==> src/rtl/pads_io_seq.sv <==
// -----------------------------------------------------------------------------
// pads_io_seq
//
// Pad-ring I/O sequencer between the core and the digital I/O pads. After
// reset (or a restart request) every output driver is held tristated for a
// settle period, then driver enables are released one group of channels at
// a time, STEP_CYCLES apart, so the I/O supply never sees all drivers switch
// on at once. Core-to-pad outputs are registered and gated by the group
// enables. Pad inputs are brought into the clock domain through a
// SYNC_STAGES-deep synchroniser that ignores sequencing entirely.
//
// Ports
//   clk_i          single clock
//   rst_i          asynchronous active-high reset
//   seq_restart_i  synchronous request: drop all drivers, rerun the sequence
//   core_oe_i      per-channel output enable from the core
//   core_do_i      per-channel output data from the core
//   pad_oe_o       registered output enable to the pads (1 = drive)
//   pad_do_o       registered output data to the pads (0 when disabled)
//   pad_di_i       raw asynchronous input from the pads
//   core_di_o      synchronised pad input to the core
//   ready_o        registered flag: every group is enabled
// -----------------------------------------------------------------------------
module pads_io_seq #(
    parameter int NUM_CH        = 32,
    parameter int GROUP_SIZE    = 8,
    parameter int SETTLE_CYCLES = 256,
    parameter int STEP_CYCLES   = 16,
    parameter int SYNC_STAGES   = 2
) (
    input  logic              clk_i,
    input  logic              rst_i,
    input  logic              seq_restart_i,
    input  logic [NUM_CH-1:0] core_oe_i,
    input  logic [NUM_CH-1:0] core_do_i,
    output logic [NUM_CH-1:0] pad_oe_o,
    output logic [NUM_CH-1:0] pad_do_o,
    input  logic [NUM_CH-1:0] pad_di_i,
    output logic [NUM_CH-1:0] core_di_o,
    output logic              ready_o
);

    // Number of groups; the last one may be partial. GROUP_SIZE >= NUM_CH
    // collapses to a single group.
    localparam int NG      = (NUM_CH + GROUP_SIZE - 1) / GROUP_SIZE;
    localparam int CNT_MAX = (SETTLE_CYCLES > STEP_CYCLES) ? SETTLE_CYCLES : STEP_CYCLES;
    localparam int CNT_W   = $clog2(CNT_MAX + 1);

    // The counter starts at 0 on edge 0, so it holds N-1 on the N-th edge.
    localparam logic [CNT_W-1:0] SETTLE_LAST = CNT_W'(SETTLE_CYCLES - 1);
    localparam logic [CNT_W-1:0] STEP_LAST   = CNT_W'(STEP_CYCLES - 1);

    if (GROUP_SIZE < 1) begin : g_bad_group_size
        $error("pads_io_seq: GROUP_SIZE must be >= 1");
    end
    if (SETTLE_CYCLES < 1) begin : g_bad_settle
        $error("pads_io_seq: SETTLE_CYCLES must be >= 1");
    end
    if (STEP_CYCLES < 1) begin : g_bad_step
        $error("pads_io_seq: STEP_CYCLES must be >= 1");
    end
    if (SYNC_STAGES < 2) begin : g_bad_sync
        $error("pads_io_seq: SYNC_STAGES must be >= 2");
    end

    typedef enum logic [1:0] {
        ST_SETTLE = 2'd0,
        ST_STEP   = 2'd1,
        ST_READY  = 2'd2
    } state_t;

    state_t            state_q, state_d;
    logic [CNT_W-1:0]  cnt_q, cnt_d;
    logic [NG-1:0]     grp_en_q, grp_en_d;
    logic [NG-1:0]     grp_next;
    logic [NUM_CH-1:0] ch_en;
    logic [NUM_CH-1:0] pad_oe_q, pad_oe_d;
    logic [NUM_CH-1:0] pad_do_q, pad_do_d;
    logic              ready_q, ready_d;
    logic [NUM_CH-1:0] sync_q [SYNC_STAGES];

    // Groups are enabled strictly in order, so grp_en is a thermometer code
    // and the next enable pattern is simply one more bit set at the bottom.
    always_comb begin
        grp_next    = grp_en_q << 1;
        grp_next[0] = 1'b1;
    end

    for (genvar c = 0; c < NUM_CH; c++) begin : g_ch_en
        assign ch_en[c] = grp_en_q[c / GROUP_SIZE];
    end

    // ---------------------------------------------------------------- sequencer
    always_comb begin
        state_d  = state_q;
        cnt_d    = cnt_q;
        grp_en_d = grp_en_q;

        unique case (state_q)
            ST_SETTLE: begin
                if (cnt_q == SETTLE_LAST) begin
                    grp_en_d = grp_next;
                    cnt_d    = '0;
                    state_d  = (NG == 1) ? ST_READY : ST_STEP;
                end else begin
                    cnt_d = cnt_q + CNT_W'(1);
                end
            end
            ST_STEP: begin
                if (cnt_q == STEP_LAST) begin
                    grp_en_d = grp_next;
                    cnt_d    = '0;
                    if (grp_next[NG-1]) begin
                        state_d = ST_READY;
                    end
                end else begin
                    cnt_d = cnt_q + CNT_W'(1);
                end
            end
            ST_READY: begin
                // Hold until restart or reset.
            end
            default: begin
                state_d = ST_SETTLE;
                cnt_d   = '0;
            end
        endcase

        // Restart wins over any enable that would land on the same edge and
        // pins the counter at 0 for as long as it is held.
        if (seq_restart_i) begin
            state_d  = ST_SETTLE;
            cnt_d    = '0;
            grp_en_d = '0;
        end
    end

    // ---------------------------------------------------------------- pad output stage
    always_comb begin
        pad_oe_d = core_oe_i & ch_en;
        pad_do_d = core_do_i & ch_en;
        ready_d  = (state_q == ST_READY);
        if (seq_restart_i) begin
            pad_oe_d = '0;
            pad_do_d = '0;
            ready_d  = 1'b0;
        end
    end

    always_ff @(posedge clk_i or posedge rst_i) begin
        if (rst_i) begin
            state_q  <= ST_SETTLE;
            cnt_q    <= '0;
            grp_en_q <= '0;
            pad_oe_q <= '0;
            pad_do_q <= '0;
            ready_q  <= 1'b0;
        end else begin
            state_q  <= state_d;
            cnt_q    <= cnt_d;
            grp_en_q <= grp_en_d;
            pad_oe_q <= pad_oe_d;
            pad_do_q <= pad_do_d;
            ready_q  <= ready_d;
        end
    end

    // ---------------------------------------------------------------- input synchroniser
    always_ff @(posedge clk_i or posedge rst_i) begin
        if (rst_i) begin
            for (int s = 0; s < SYNC_STAGES; s++) begin
                sync_q[s] <= '0;
            end
        end else begin
            sync_q[0] <= pad_di_i;
            for (int s = 1; s < SYNC_STAGES; s++) begin
                sync_q[s] <= sync_q[s-1];
            end
        end
    end

    assign pad_oe_o  = pad_oe_q;
    assign pad_do_o  = pad_do_q;
    assign ready_o   = ready_q;
    assign core_di_o = sync_q[SYNC_STAGES-1];

endmodule

==> config.mk <==
export PLATFORM = ihp-sg13g2
export DESIGN_NAME = pads_io_seq
export DESIGN_NICKNAME = d
export VERILOG_FILES = /design/src/rtl/pads_io_seq.sv
export SDC_FILE = /design/constraint.sdc
export NUM_CORES = 1
export LEC_CHECK = 0
export BUFFER_PORTS_ARGS = -buffer_cell sg13g2_buf_4
export CORE_ASPECT_RATIO = 0.75
export CORE_MARGIN = 17
export CORE_UTILIZATION = 40
export CTS_BUF_LIST = sg13g2_buf_8
export CTS_CLUSTER_DIAMETER = 200
export DETAILED_ROUTE_END_ITERATION = 7
export PLACE_DENSITY = 0.74
export SETUP_SLACK_MARGIN = 0.3
export SLEW_MARGIN = 20
export SYNTH_ARGS = -nofsm -noshare
export SYNTH_HDL_FRONTEND = slang
export SYNTH_SLANG_ARGS = --single-unit
export TNS_END_PERCENT = 1
==> constraint.sdc <==
create_clock -name clk_i -period 4.2 [get_ports clk_i]
set_clock_uncertainty 0.1 [all_clocks]
set_input_delay 0.84 -clock clk_i [delete_from_list [all_inputs] [get_ports clk_i]]
set_output_delay 0.84 -clock clk_i [all_outputs]
set_load 0.02 [all_outputs]
# ---- After elaboration in Yosys (flattened, before gate mapping)
# Index checks and enable logic that the tools add are counted.
dict set report classes {
  add_sub_neg 1
  n_eq_ne 8
  mux 16
  bitwise_logic 2
  n_reduce_logical 4
}
# operator count
set ops {}
lappend ops {{32-bit AND} 2}
lappend ops {{32-bit two-way mux} 2}
lappend ops {{9-bit two-way mux} 3}
lappend ops {{9-bit case mux with 3 select lines} 1}
lappend ops {{4-bit two-way mux} 3}
lappend ops {{9-bit by 1-bit adder with 9-bit output (second input constant)} 1}
lappend ops {{9-bit by 4-bit == test with 1-bit output (second input constant)} 1}
lappend ops {{9-bit by 8-bit == test with 1-bit output (second input constant)} 1}
lappend ops {{3-bit inequality test (second input constant)} 3}
lappend ops {{2-bit two-way mux} 4}
lappend ops {{4-bit case mux with 2 select lines} 1}
lappend ops {{2-bit case mux with 3 select lines} 1}
lappend ops {{4-bit AND reduction} 1}
lappend ops {{3-bit AND reduction} 1}
lappend ops {{3-bit nonzero test} 1}
lappend ops {{2-bit by 1-bit == test with 1-bit output (second input constant)} 1}
lappend ops {{2-bit == test (second input constant)} 1}
lappend ops {{2-bit zero test} 1}
lappend ops {{2-bit inequality test (second input constant)} 1}
lappend ops {{1-bit two-way mux} 1}
dict set report word_totals {
  reg_bits 144
  in_bits 99
  output_inout_bits 97
  wordCells 39
}

# ---- Depth between registers and ports, before layout
# Gate-level depths: netlist of the first run.
dict set report logic_depth {
  depth_word 4
  mapped_depth 6
  depth_no_buf 5
}

# ---- Worst setup path after synthesis of the first run
# Ideal clock, no wire load.
dict set report synth_timing {
  path_kind {input to register}
  start {input port seq_restart_i}
  end {register pad_do_q[24] (netlist: pad_do_o[24])}
  setup_ns 0.117
  arrival_ns 1.439
  required_time_ns 3.983
  path_slack_ns 2.544
  cell_stages 4
  path_buffers 2
  cell_sequence {buf_1 nor2b_1 buf_1 and2_1}
}
dict set report synth_between {
  elab_chain_len 1
}
# item line_no
set synth_rtl {}
lappend synth_rtl {{start: declaration} 33} ;# input logic seq_restart_i,
lappend synth_rtl {{32-bit two-way mux} 143} ;# if (seq_restart_i) begin
lappend synth_rtl {{via pad_do_d[24]} 78} ;# logic [NUM_CH-1:0] pad_do_q, pad_do_d;
lappend synth_rtl {{end signal: assignment} 163} ;# pad_do_q <= pad_do_d;
lappend synth_rtl {{end: declaration} 78}
# The timed path passes the listed nets, and every way through them passes these cells.
# A chain may end at the register's enable or synchronous reset.

==> results of run 1 <==
## registers in the layout (all words and copies together) (netlist names)
| name | flops |
|---|---|
| sync_q | 32 |
| cnt_q | 9 |
| pad_do_o | 32 |
| grp_en_q | 4 |
| ready_o | 1 |
| core_di_o | 32 |
| pad_oe_o | 32 |
| state_q | 2 |
## critical path: cells and delay by family
kind | cells | cell delay, ps
buffers and inverters | 6 | 1020
## cells by family (layout without fill, tap and decap cells)
logic type,Yosys count,after routing,share of synthesized area [%]
flops,144,144,81.51
simple gates,104,104,11.09
buf+inv,51,302,4.151
xor+xnor,1,1,0.1677
compound gates,27,27,3.079
## metrics by stage
step	hold WS, ps	cell area (sq um)	instances	utilization, %	setup WS (ps)
global placement	83.79	11420	513	54.01	2106
global route	74.62	12660	578	59.89	2268
finish	77.44	12660	578	59.89	2356
CTS	84.98	12660	578	59.89	2322
floorplan	83.58	8655	327	-	596.1
detailed placement	84.22	11420	513	54.01	2015
## layer usage
layer | vias to the layer above | wire length (microns) | track usage (%)
Metal3 | 20 | 7790 | 11.48
Metal5 | - | 0 | 0
Metal2 | 1318 | 9623 | 18.15
Metal1 | 1634 | - | -
Metal4 | 0 | 71 | 0
## cell usage in the layout, fill, tap and decap left out
master	instances
sg13g2_nor4_1	1
sg13g2_and2_1	66
sg13g2_and4_1	2
sg13g2_a21oi_1	6
sg13g2_nor2_1	7
sg13g2_buf_4	195
sg13g2_xnor2_1	1
sg13g2_nor3_1	6
sg13g2_buf_8	49
sg13g2_a21o_1	3
sg13g2_dfrbpq_1	144
sg13g2_nand4_1	4
sg13g2_nor2_2	1
sg13g2_inv_1	24
sg13g2_nor3_2	2
sg13g2_a22oi_1	6
sg13g2_nor2b_1	5
sg13g2_nand2_1	4
sg13g2_or2_1	2
sg13g2_nand2b_1	1
sg13g2_buf_1	34
sg13g2_o21ai_1	12
sg13g2_nand3_1	3
## synthesized netlist by cell type, drive strengths merged
| cell type | n | area share, % |
|---|---|---|
| nand3 | 3 | 0.31 |
| nand4 | 4 | 0.50 |
| and4 | 2 | 0.34 |
| inv | 8 | 0.50 |
| nor3 | 8 | 1.0 |
| or2 | 2 | 0.21 |
| o21ai | 12 | 1.3 |
| buf | 43 | 3.6 |
| a21oi | 6 | 0.63 |
| nand2 | 4 | 0.34 |
| a21o | 3 | 0.44 |
| xnor2 | 1 | 0.17 |
| nor4 | 1 | 0.13 |
| nor2b | 5 | 0.52 |
| a22oi | 6 | 0.75 |
| and2 | 66 | 6.9 |
| dfrbpq | 144 | 82 |
| nand2b | 1 | 0.10 |
| nor2 | 8 | 0.71 |
## area by class of cell
| cell class | instances | area, sq um |
|---|---|---|
| Fill cell | 1019 | 8477 |
| Sequential cell | 144 | 7054 |
| Timing Repair Buffer | 229 | 3077 |
| Multi-Input combinational cell | 132 | 1241 |
| Clock buffer | 49 | 1156 |
| Clock inverter | 16 | 87.09 |
| Inverter | 8 | 43.55 |
## report_power, final
group | switching [mW] | internal, mW
Combinational | 0.0643 | 0.0838
Clock | 0.431 | 0.863
Sequential | 0.0116 | 1.89
## path summary, 6_finish.rpt
| kind | to | depth (start not counted) |
|---|---|---|
| min in group asynchronous | core_di_o[9] | 2 |
| worst max register to register | grp_en_q[0] | 5 |
| worst min register to register | core_di_o[28] | 0 |
| worst max-delay path | sync_q[51] | 6 |
| worst min-delay path | core_di_o[28] | 0 |
| max in group clk_i | grp_en_q[0] | 6 |
==> impl_summary.txt, run 1 <==
----------------------------------------------------
[Worst setup path]
  Reg-to-reg startpoint ... cnt_q[0]
  Critical Path RT ... 4210 ps
  Critical-path cell with the highest stage delay ... sg13g2_buf_1
  Biggest cell delay along the critical path ... 250 ps
  Most common cell on crit path ... sg13g2_buf_1
  Biggest fanout along the worst timing path ... 8
  Startpoint Class ... primary input
  Cell-by-cell trace of the critical path ... buf_4, inv_1, buf_1, buf_1, buf_1, buf_1
  Startpoint-to-endpoint class of the critical path ... in -> async
  R2R Setup Slk ... 2840 ps
  Launching instance or port of the critical path ... rst_i
  CP endpoint kind ... async pin
  Arrival time worst endpoint ... 1860 ps

[Placed design]
  Post-DP HPWL ... 13.86 mm
  Last weighted congestion value of the routability-driven placer ... 0.5576
  Count of buffers from port buffering ... 195

[Power and ir drop]
  Maximum VDD drop ... 5.164 mV
  Sum of internal, switching and leakage power ... 3.348 mW
  Power per cell area ... 264.4 nW/um^2
  Static Leak ... 652.6 nW

[Clocking]
  Root Buffer ... sg13g2_buf_8
  CTS Sinks ... 144
  # H-tree levels ... 5
  TritonCTS clock tree ... done
  Hold buffers post-CTS ... 0
  Total clock buffers created by CTS ... 49
  Post-CTS resize count ... 0
  Clock latency of the later-clocked register in the worst-skew pair ... 300 ps
  Clock buffer depth ... 3
  Setup Buffers After CTS ... 0
  Clock transition at the registers of the reported paths ... 30 ps

[Synthesis]
  Yosys warning count ... 1
  Count of mapped cells out of synthesis ... 327
  Register bit total from synthesis ... 144
  Portion of the post-synthesis area used by sequential elements ... 81.51%
  Netlist area before placement ... 8655 sq um
  Post-synthesis average cell area ... 26.47 sq um
  Post-synthesis cell type count ... 22
  Synth Net Count ... 426

[Route]
  Via density ... 5.142
  Post-detailed-route DRC marker count ... 0
  Total Routed Length ... 17.48 mm
  Average detailed-routed wire length per instance ... 30.25 microns
  Pre-antenna DRT Iters ... 4
  Via count of the routed design ... 2972
  Initial DRC count ... 122
  Antenna violation net count after detailed routing ... 0

[Run]
  Max-cap violation count ... 0

[Worst hold path]
  Startpoint of the tightest hold check path ... sync_q[60]
  Worst min-delay path category ... reg -> reg

[Final layout]
  Fraction of final layout cells with drive strength greater than 1 ... 42.73%
  Area grow syn2layout ... 46.27%
  Antenna diodes ... 0
  Final nets ... 663

[Die]
  Row cnt ... 33
  CORE AREA ... 21140 sq um
  DIE WIDTH ... 203.9 microns
  Area of the die ... 32900 sq um
  Starting Density ... 40.95%
  Die Y ... 161.4 microns
  Tap cells ... 0
  Top Ports ... 196

[STA]
  Crit share post-route ... 43.91%
  Total count of hold-check failures in the final report ... 0
  Final slew viol count ... 0
  Unrepaired setup endpoints after global routing ... false
  Actual transition at the worst max-transition pin ... 345.7 ps
  Final Setup Violations ... 0
  Fmax ... 0.5422 GHz
  Slew HR ... 86.21%
  Max-fanout violation count ... 1
  Total negative setup slack ... 0 ps
  Shortest period the worst path allows ... 1844 ps

[GRT]
  GRT Total Usage ... 7.209%
  Initial antenna violation count ... 0
  Pin count of the biggest net entering global routing ... 17
  Via count of the first global-routing pass ... 3318
  Wire length of the first global-routing pass ... 26.03 mm
  Global-route congestion overflow total ... 0

[Outcome]
  Violations in the final reports ... max-fanout violations
  Run status ... finished with violations

----------------------------------------------------
No activity file was read; power rests on OpenSTA's default activity.
==> run 2, diff against run 1 <==
clock period = 1.8 ns   (was 4.2 ns; I/O delays follow)
==> impl_summary.txt, run 2 (synthesis gave the netlist of run 1 again) <==
----------------------------------------------------
[Clocking]
  Hold buffers post-CTS ... 0
  # H-tree levels ... 5
  Setup Buffers After CTS ... 0
  Root Buffer ... sg13g2_buf_8
  TritonCTS clock tree ... done
  Clock latency of the later-clocked register in the worst-skew pair ... 290 ps
  Clock buffer depth ... 3
  Post-CTS resize count ... 0
  CTS Sinks ... 144
  Total clock buffers created by CTS ... 49
  Clock transition at the registers of the reported paths ... 20 ps

[Power and ir drop]
  Static Leak ... 647.1 nW
  Power per cell area ... 612.4 nW/um^2
  Maximum VDD drop ... 11.96 mV
  Sum of internal, switching and leakage power ... 7.807 mW

[Route]
  Post-detailed-route DRC marker count ... 0
  Average detailed-routed wire length per instance ... 29.42 microns
  Metal4 routed WL ... 178 microns
  Via density ... 5.260
  Antenna violation net count after detailed routing ... 0
  Detailed-routed wire length on Metal3 ... 7.381 mm
  Via count of the routed design ... 3093
  Pre-antenna DRT Iters ... 4
  Total routed wire length on the Metal2 layer ... 9.738 mm
  Total Routed Length ... 17.30 mm
  Initial DRC count ... 176

[Die]
  Tap cells ... 0
  CORE AREA ... 21140 sq um
  Die Y ... 161.4 microns
  Row cnt ... 33
  Starting Density ... 40.95%
  Top Ports ... 196
  DIE WIDTH ... 203.9 microns
  Area of the die ... 32900 sq um

[Final layout]
  Commonest cells after routing, fill and taps aside ... sg13g2_buf_4, sg13g2_dfrbpq_1, sg13g2_and2_1
  Fraction of final layout cells with drive strength greater than 1 ... 42.69%
  Final nets ... 673
  Most frequent standard cell in the layout excluding fill and tap cells ... sg13g2_buf_4
  Antenna diodes ... 0
  Number of standard cells in the final layout excluding fillers ... 588
  Area grow syn2layout ... 47.30%

[GRT]
  Global-route congestion overflow total ... 0
  Pin count of the biggest net entering global routing ... 17
  Initial antenna violation count ... 0
  Via count of the first global-routing pass ... 3460
  GRT Total Usage ... 7.165%
  Wire length of the first global-routing pass ... 26.20 mm

[STA]
  Worst hold slack ... 51.01 ps
  Total negative setup slack ... 0 ps
  Final Setup Violations ... 0
  Final slew viol count ... 0
  Unrepaired setup endpoints after global routing ... false
  Final Worst Setup Slack ... 447.2 ps
  Actual transition at the worst max-transition pin ... 337.4 ps
  Fmax ... 0.7392 GHz
  Slew HR ... 86.55%
  Max-fanout violation count ... 1
  Total count of hold-check failures in the final report ... 0
  Crit share post-route ... 75.16%
  Shortest period the worst path allows ... 1353 ps

[Outcome]
  Violations in the final reports ... max-fanout violations
  Run status ... finished with violations

[Worst hold path]
  Worst min-delay path category ... in -> reg

[Worst setup path]
  Critical Path RT ... 1860 ps
  Startpoint Class ... flop
  Biggest fanout along the worst timing path ... 6
  Startpoint-to-endpoint class of the critical path ... reg -> reg
  CP endpoint kind ... flop
  Arrival time worst endpoint ... 1410 ps

[Placed design]
  Place WS ... 495.7 ps
  Last weighted congestion value of the routability-driven placer ... 0.5761
  Post-DP HPWL ... 13.72 mm
  Placed cell count ... 523
  Count of buffers from port buffering ... 195

[Run]
  Max-cap violation count ... 0

----------------------------------------------------
==> run 2: cell types whose count changed in the layout (fill, tap and decap cells not counted), sizes merged <==
cell  change
buf      +10
==> run 2: final timing paths <==
path,startpoint,to,slack (ps),depth (start not counted)
min reg2reg,sync_q[53],core_di_o[21],90,0
max reg2reg,cnt_q[1],grp_en_q[3],450,5
max in group asynchronous,rst_i,grp_en_q[3],900,4
min in group asynchronous,rst_i,sync_q[57],290,3
min,pad_di_i[28],sync_q[60],50,1
max,cnt_q[1],grp_en_q[3],450,5
==> run 2: worst max-delay path: stages, from the launching register on <==
cell             delay (ps)
sg13g2_dfrbpq_1         240
sg13g2_nand4_1          330
sg13g2_nor2_1           120
sg13g2_a22oi_1          150
sg13g2_or2_1            180
sg13g2_o21ai_1          100
==> run 2: layout make-up <==
cell class	count	area [sq um]
Clock buffer	49	1156
Fill cell	1012	8388
Clock inverter	16	87.09
Sequential cell	144	7054
Multi-Input combinational cell	132	1241
Timing Repair Buffer	239	3161
Inverter	8	48.99
==> run 2: report_power, final <==
group,switching (mW),total (mW),internal (mW)
Sequential,0.0267,4.44,4.42
Combinational,0.151,0.351,0.200
Clock,0.997,3.01,2.01
Total,1.17,7.81,6.63
==> run 2: per-stage QoR <==
step                      area (sq um)  utilization (%)
after floorplan                   8660                -
after global placement           11510            54.43
after detailed placement         11510            54.43
after CTS                        12750            60.31
after global routing             12750            60.31
final                            12750            60.31
==> run 2: metal layers <==
metal / GRT usage, % / share of wire [%] / vias up
Metal2: 18.50 / 56 / 1402
Metal1: - / - / 1658
Metal3: 11.01 / 43 / 33
Metal4: 0.05470 / 1.0 / 0
Metal5: 0 / 0 / -
==> run 3, diff against run 2 <==
ABC_AREA = 1   (was default)
clock period = 1.3 ns   (was 1.8 ns; I/O delays follow)
==> impl_summary.txt, run 3 <==
----------------------------------------------------
[Synthesis]
  Yosys warning count ... 1
  Top-count cell post-synth ... sg13g2_dfrbpq_1
  Synth Net Count ... 432
  Top FF cell, synth ... sg13g2_dfrbpq_1
  Register bit total from synthesis ... 144
  Netlist area before placement ... 8617 sq um
  Cell accounting for the most synthesized area ... sg13g2_dfrbpq_1
  Largest cells by area after synthesis ... sg13g2_dfrbpq_1, sg13g2_nor2b_1, sg13g2_buf_1, sg13g2_nand2_1, sg13g2_inv_1
  Share of the synthesized area in the top cell type ... 81.87%
  Post-synthesis average cell area ... 25.88 sq um
  Portion of the post-synthesis area used by sequential elements ... 81.87%
  Post-synthesis cell type count ... 18
  Most frequent cells after synthesis ... sg13g2_dfrbpq_1, sg13g2_nor2b_1, sg13g2_buf_1
  Count of mapped cells out of synthesis ... 333

[Placed design]
  Post-DP HPWL ... 13.52 mm
  Count of buffers from port buffering ... 195
  Area of placed instances ... 11490 sq um
  Last weighted congestion value of the routability-driven placer ... 0.5391

[Route]
  Total Routed Length ... 19.54 mm
  Metal4 routed WL ... 319 microns
  Initial DRC count ... 166
  Pre-antenna DRT Iters ... 8
  Via density ... 5.200
  Average detailed-routed wire length per instance ... 29.42 microns
  Post-detailed-route DRC marker count ... 0
  Total routed wire length on the Metal2 layer ... 11.68 mm
  Detailed-routed wire length on Metal3 ... 7.535 mm
  Via count of the routed design ... 3453
  Antenna violation net count after detailed routing ... 0

[Worst setup path]
  Biggest fanout along the worst timing path ... 5
  Endpoint of the most critical setup path ... grp_en_q[0]
  Critical Path RT ... 1380 ps
  Buf+Inv Stages, Crit Path ... 1
  CP endpoint kind ... flop
  Startpoint Class ... flop
  Launching instance or port of the critical path ... cnt_q[3]
  R2R Setup Slk ... 160 ps
  CP Depth ... 7
  Biggest cell delay along the critical path ... 210 ps
  Arrival time worst endpoint ... 1210 ps
  Reg-to-reg startpoint ... cnt_q[3]
  Most common cell on crit path ... sg13g2_nand2_2
  Reg-to-reg critical path endpoint ... grp_en_q[0]
  Critical-path cell with the highest stage delay ... sg13g2_nand4_1
  Cell-by-cell trace of the critical path ... inv_1, nor3_2, nand4_1, nand2_2, nand2_2, nand2_1, nand2_2
  CP top delay family ... simple AND/OR/NAND/NOR gates
  Worst r2r path cells ... 7
  Startpoint-to-endpoint class of the critical path ... reg -> reg

[Final layout]
  Antenna diodes ... 0
  Area taken by flip-flops and latches ... 7058 sq um
  Footprint of the multi-input gates ... 1203 sq um
  Most frequent standard cell in the layout excluding fill and tap cells ... sg13g2_buf_4
  Fraction of final layout cells with drive strength greater than 1 ... 40.06%
  Post-route cell area ... 13850 sq um
  Final nets ... 749
  End-of-flow core utilization ... 65.69%
  Commonest cells after routing, fill and taps aside ... sg13g2_buf_4, sg13g2_dfrbpq_1, sg13g2_nor2b_1
  Area grow syn2layout ... 60.69%
  Count of fill cells added during filler insertion ... 910

[STA]
  Actual transition at the worst max-transition pin ... 237.1 ps
  Total negative setup slack ... 0 ps
  Final slew viol count ... 0
  Shortest period the worst path allows ... 1136 ps
  Fmax ... 0.8801 GHz
  Unrepaired setup endpoints after global routing ... true
  Final Setup Violations ... 0
  Slew HR ... 90.54%
  Total count of hold-check failures in the final report ... 0
  Crit share post-route ... 87.40%
  Worst hold slack ... 19.51 ps
  Max-fanout violation count ... 1

[GRT]
  Via count of the first global-routing pass ... 3578
  Initial antenna violation count ... 0
  Global-route congestion overflow total ... 0
  GRT Total Usage ... 7.526%
  Pin count of the biggest net entering global routing ... 17
  Wire length of the first global-routing pass ... 27.55 mm

[Clocking]
  # H-tree levels ... 5
  Clock buffer depth ... 3
  TritonCTS clock tree ... done
  Clock latency of the later-clocked register in the worst-skew pair ... 290 ps
  Root Buffer ... sg13g2_buf_8
  Clock transition at the registers of the reported paths ... 30 ps
  Total clock buffers created by CTS ... 49
  CTS Sinks ... 144

[Die]
  Area of the die ... 32780 sq um
  Row cnt ... 33
  Starting Density ... 40.88%
  Die Y ... 161.1 microns
  CORE AREA ... 21080 sq um
  DIE WIDTH ... 203.5 microns
  Top Ports ... 196
  Tap cells ... 0

[Power and ir drop]
  Static Leak ... 605.4 nW
  Sum of internal, switching and leakage power ... 11.10 mW
  Power per cell area ... 801.7 nW/um^2
  Maximum VDD drop ... 10.87 mV

[Worst hold path]
  Worst min-delay path category ... in -> reg
  Startpoint of the tightest hold check path ... core_oe_i[17]

[Outcome]
  Run status ... finished with violations
  Violations in the final reports ... max-fanout violations

[Run]
  Max-cap violation count ... 0

----------------------------------------------------
[run 3: cell count changes in the layout (fill, tap and decap cells not counted), sizes merged, moves of 2 or more]
cell,delta
o21ai,-5
and2,-66
inv,+11
nor2b,+61
nand2,+25
nor3,-5
nand3,+4
nor2,+3
buf,-2
or2,-2
dlygate4sd3,+65
a22oi,-6
a21o,-3
and4,-2
[run 3: repair_timing]
item	in CTS	in global routing
pin swaps	3	3
hold endpoints to repair	33	32
endpoints found under the setup margin	13	31
gates cloned	0	0
setup buffers	3	2
hold buffers	33	32
gates resized for setup	2	2
[run 3: cell type report]
type | count | share of cell area (%)
Clock buffer | 49 | 8.348
Inverter | 19 | 0.8518
Timing Repair Buffer | 302 | 30.51
Multi-Input combinational cell | 134 | 8.688
Clock inverter | 16 | 0.6290
Sequential cell | 144 | 50.98
[run 3: worst register-to-register path, stage delays in order (launching register included)]
cell	delay [ps]
sg13g2_dfrbpq_1	180
sg13g2_inv_1	60
sg13g2_nor3_2	180
sg13g2_nand4_1	220
sg13g2_nand2_2	110
sg13g2_nand2_2	90
sg13g2_nand2_1	60
sg13g2_nand2_2	40
[run 3: metal layers]
| metal | vias to the layer above | share of wire [%] | global-route usage (%) |
|---|---|---|---|
| Metal2 | 1601 | 60 | 20.01 |
| Metal3 | 54 | 39 | 11.17 |
| Metal5 | - | 0.010 | 0 |
| Metal1 | 1796 | - | - |
| Metal4 | 2 | 1.6 | 0 |
[run 3: kinds of logic (layout without fill, tap and decap cells)]
logic type / count (synthesis) / count (layout) / synth area share, %
flops: 144 / 144 / 81.87
simple gates: 120 / 120 / 12.28
buf+inv: 55 / 386 / 4.254
compound gates: 14 / 14 / 1.600
[run 3: where the power goes]
group          internal [mW]  switching (mW)
Combinational          0.429           0.279
Clock                   2.79            1.40
Sequential              6.16          0.0447
[run 3: metrics by stage]
step | cells | worst slack, ps
floorplan | 333 | 315.6
global placement | 529 | 181.5
global route | 664 | 101.5
finish | 664 | 163.8
detailed placement | 529 | 116.4
CTS | 630 | 152.0
[run 3: how the worst min path moves through the flow]
| stage | slack, ps | cells after the start | to |
|---|---|---|---|
| floorplan | 80 | 0 | core_di_o[0] |
| global placement | 80 | 0 | core_di_o[1] |
| detailed placement | 80 | 0 | core_di_o[20] |
| CTS | 1 | 2 | pad_oe_o[9] |
| global route | -0.8 | 2 | pad_do_o[8] |
| finish | 20 | 2 | pad_oe_o[17] |
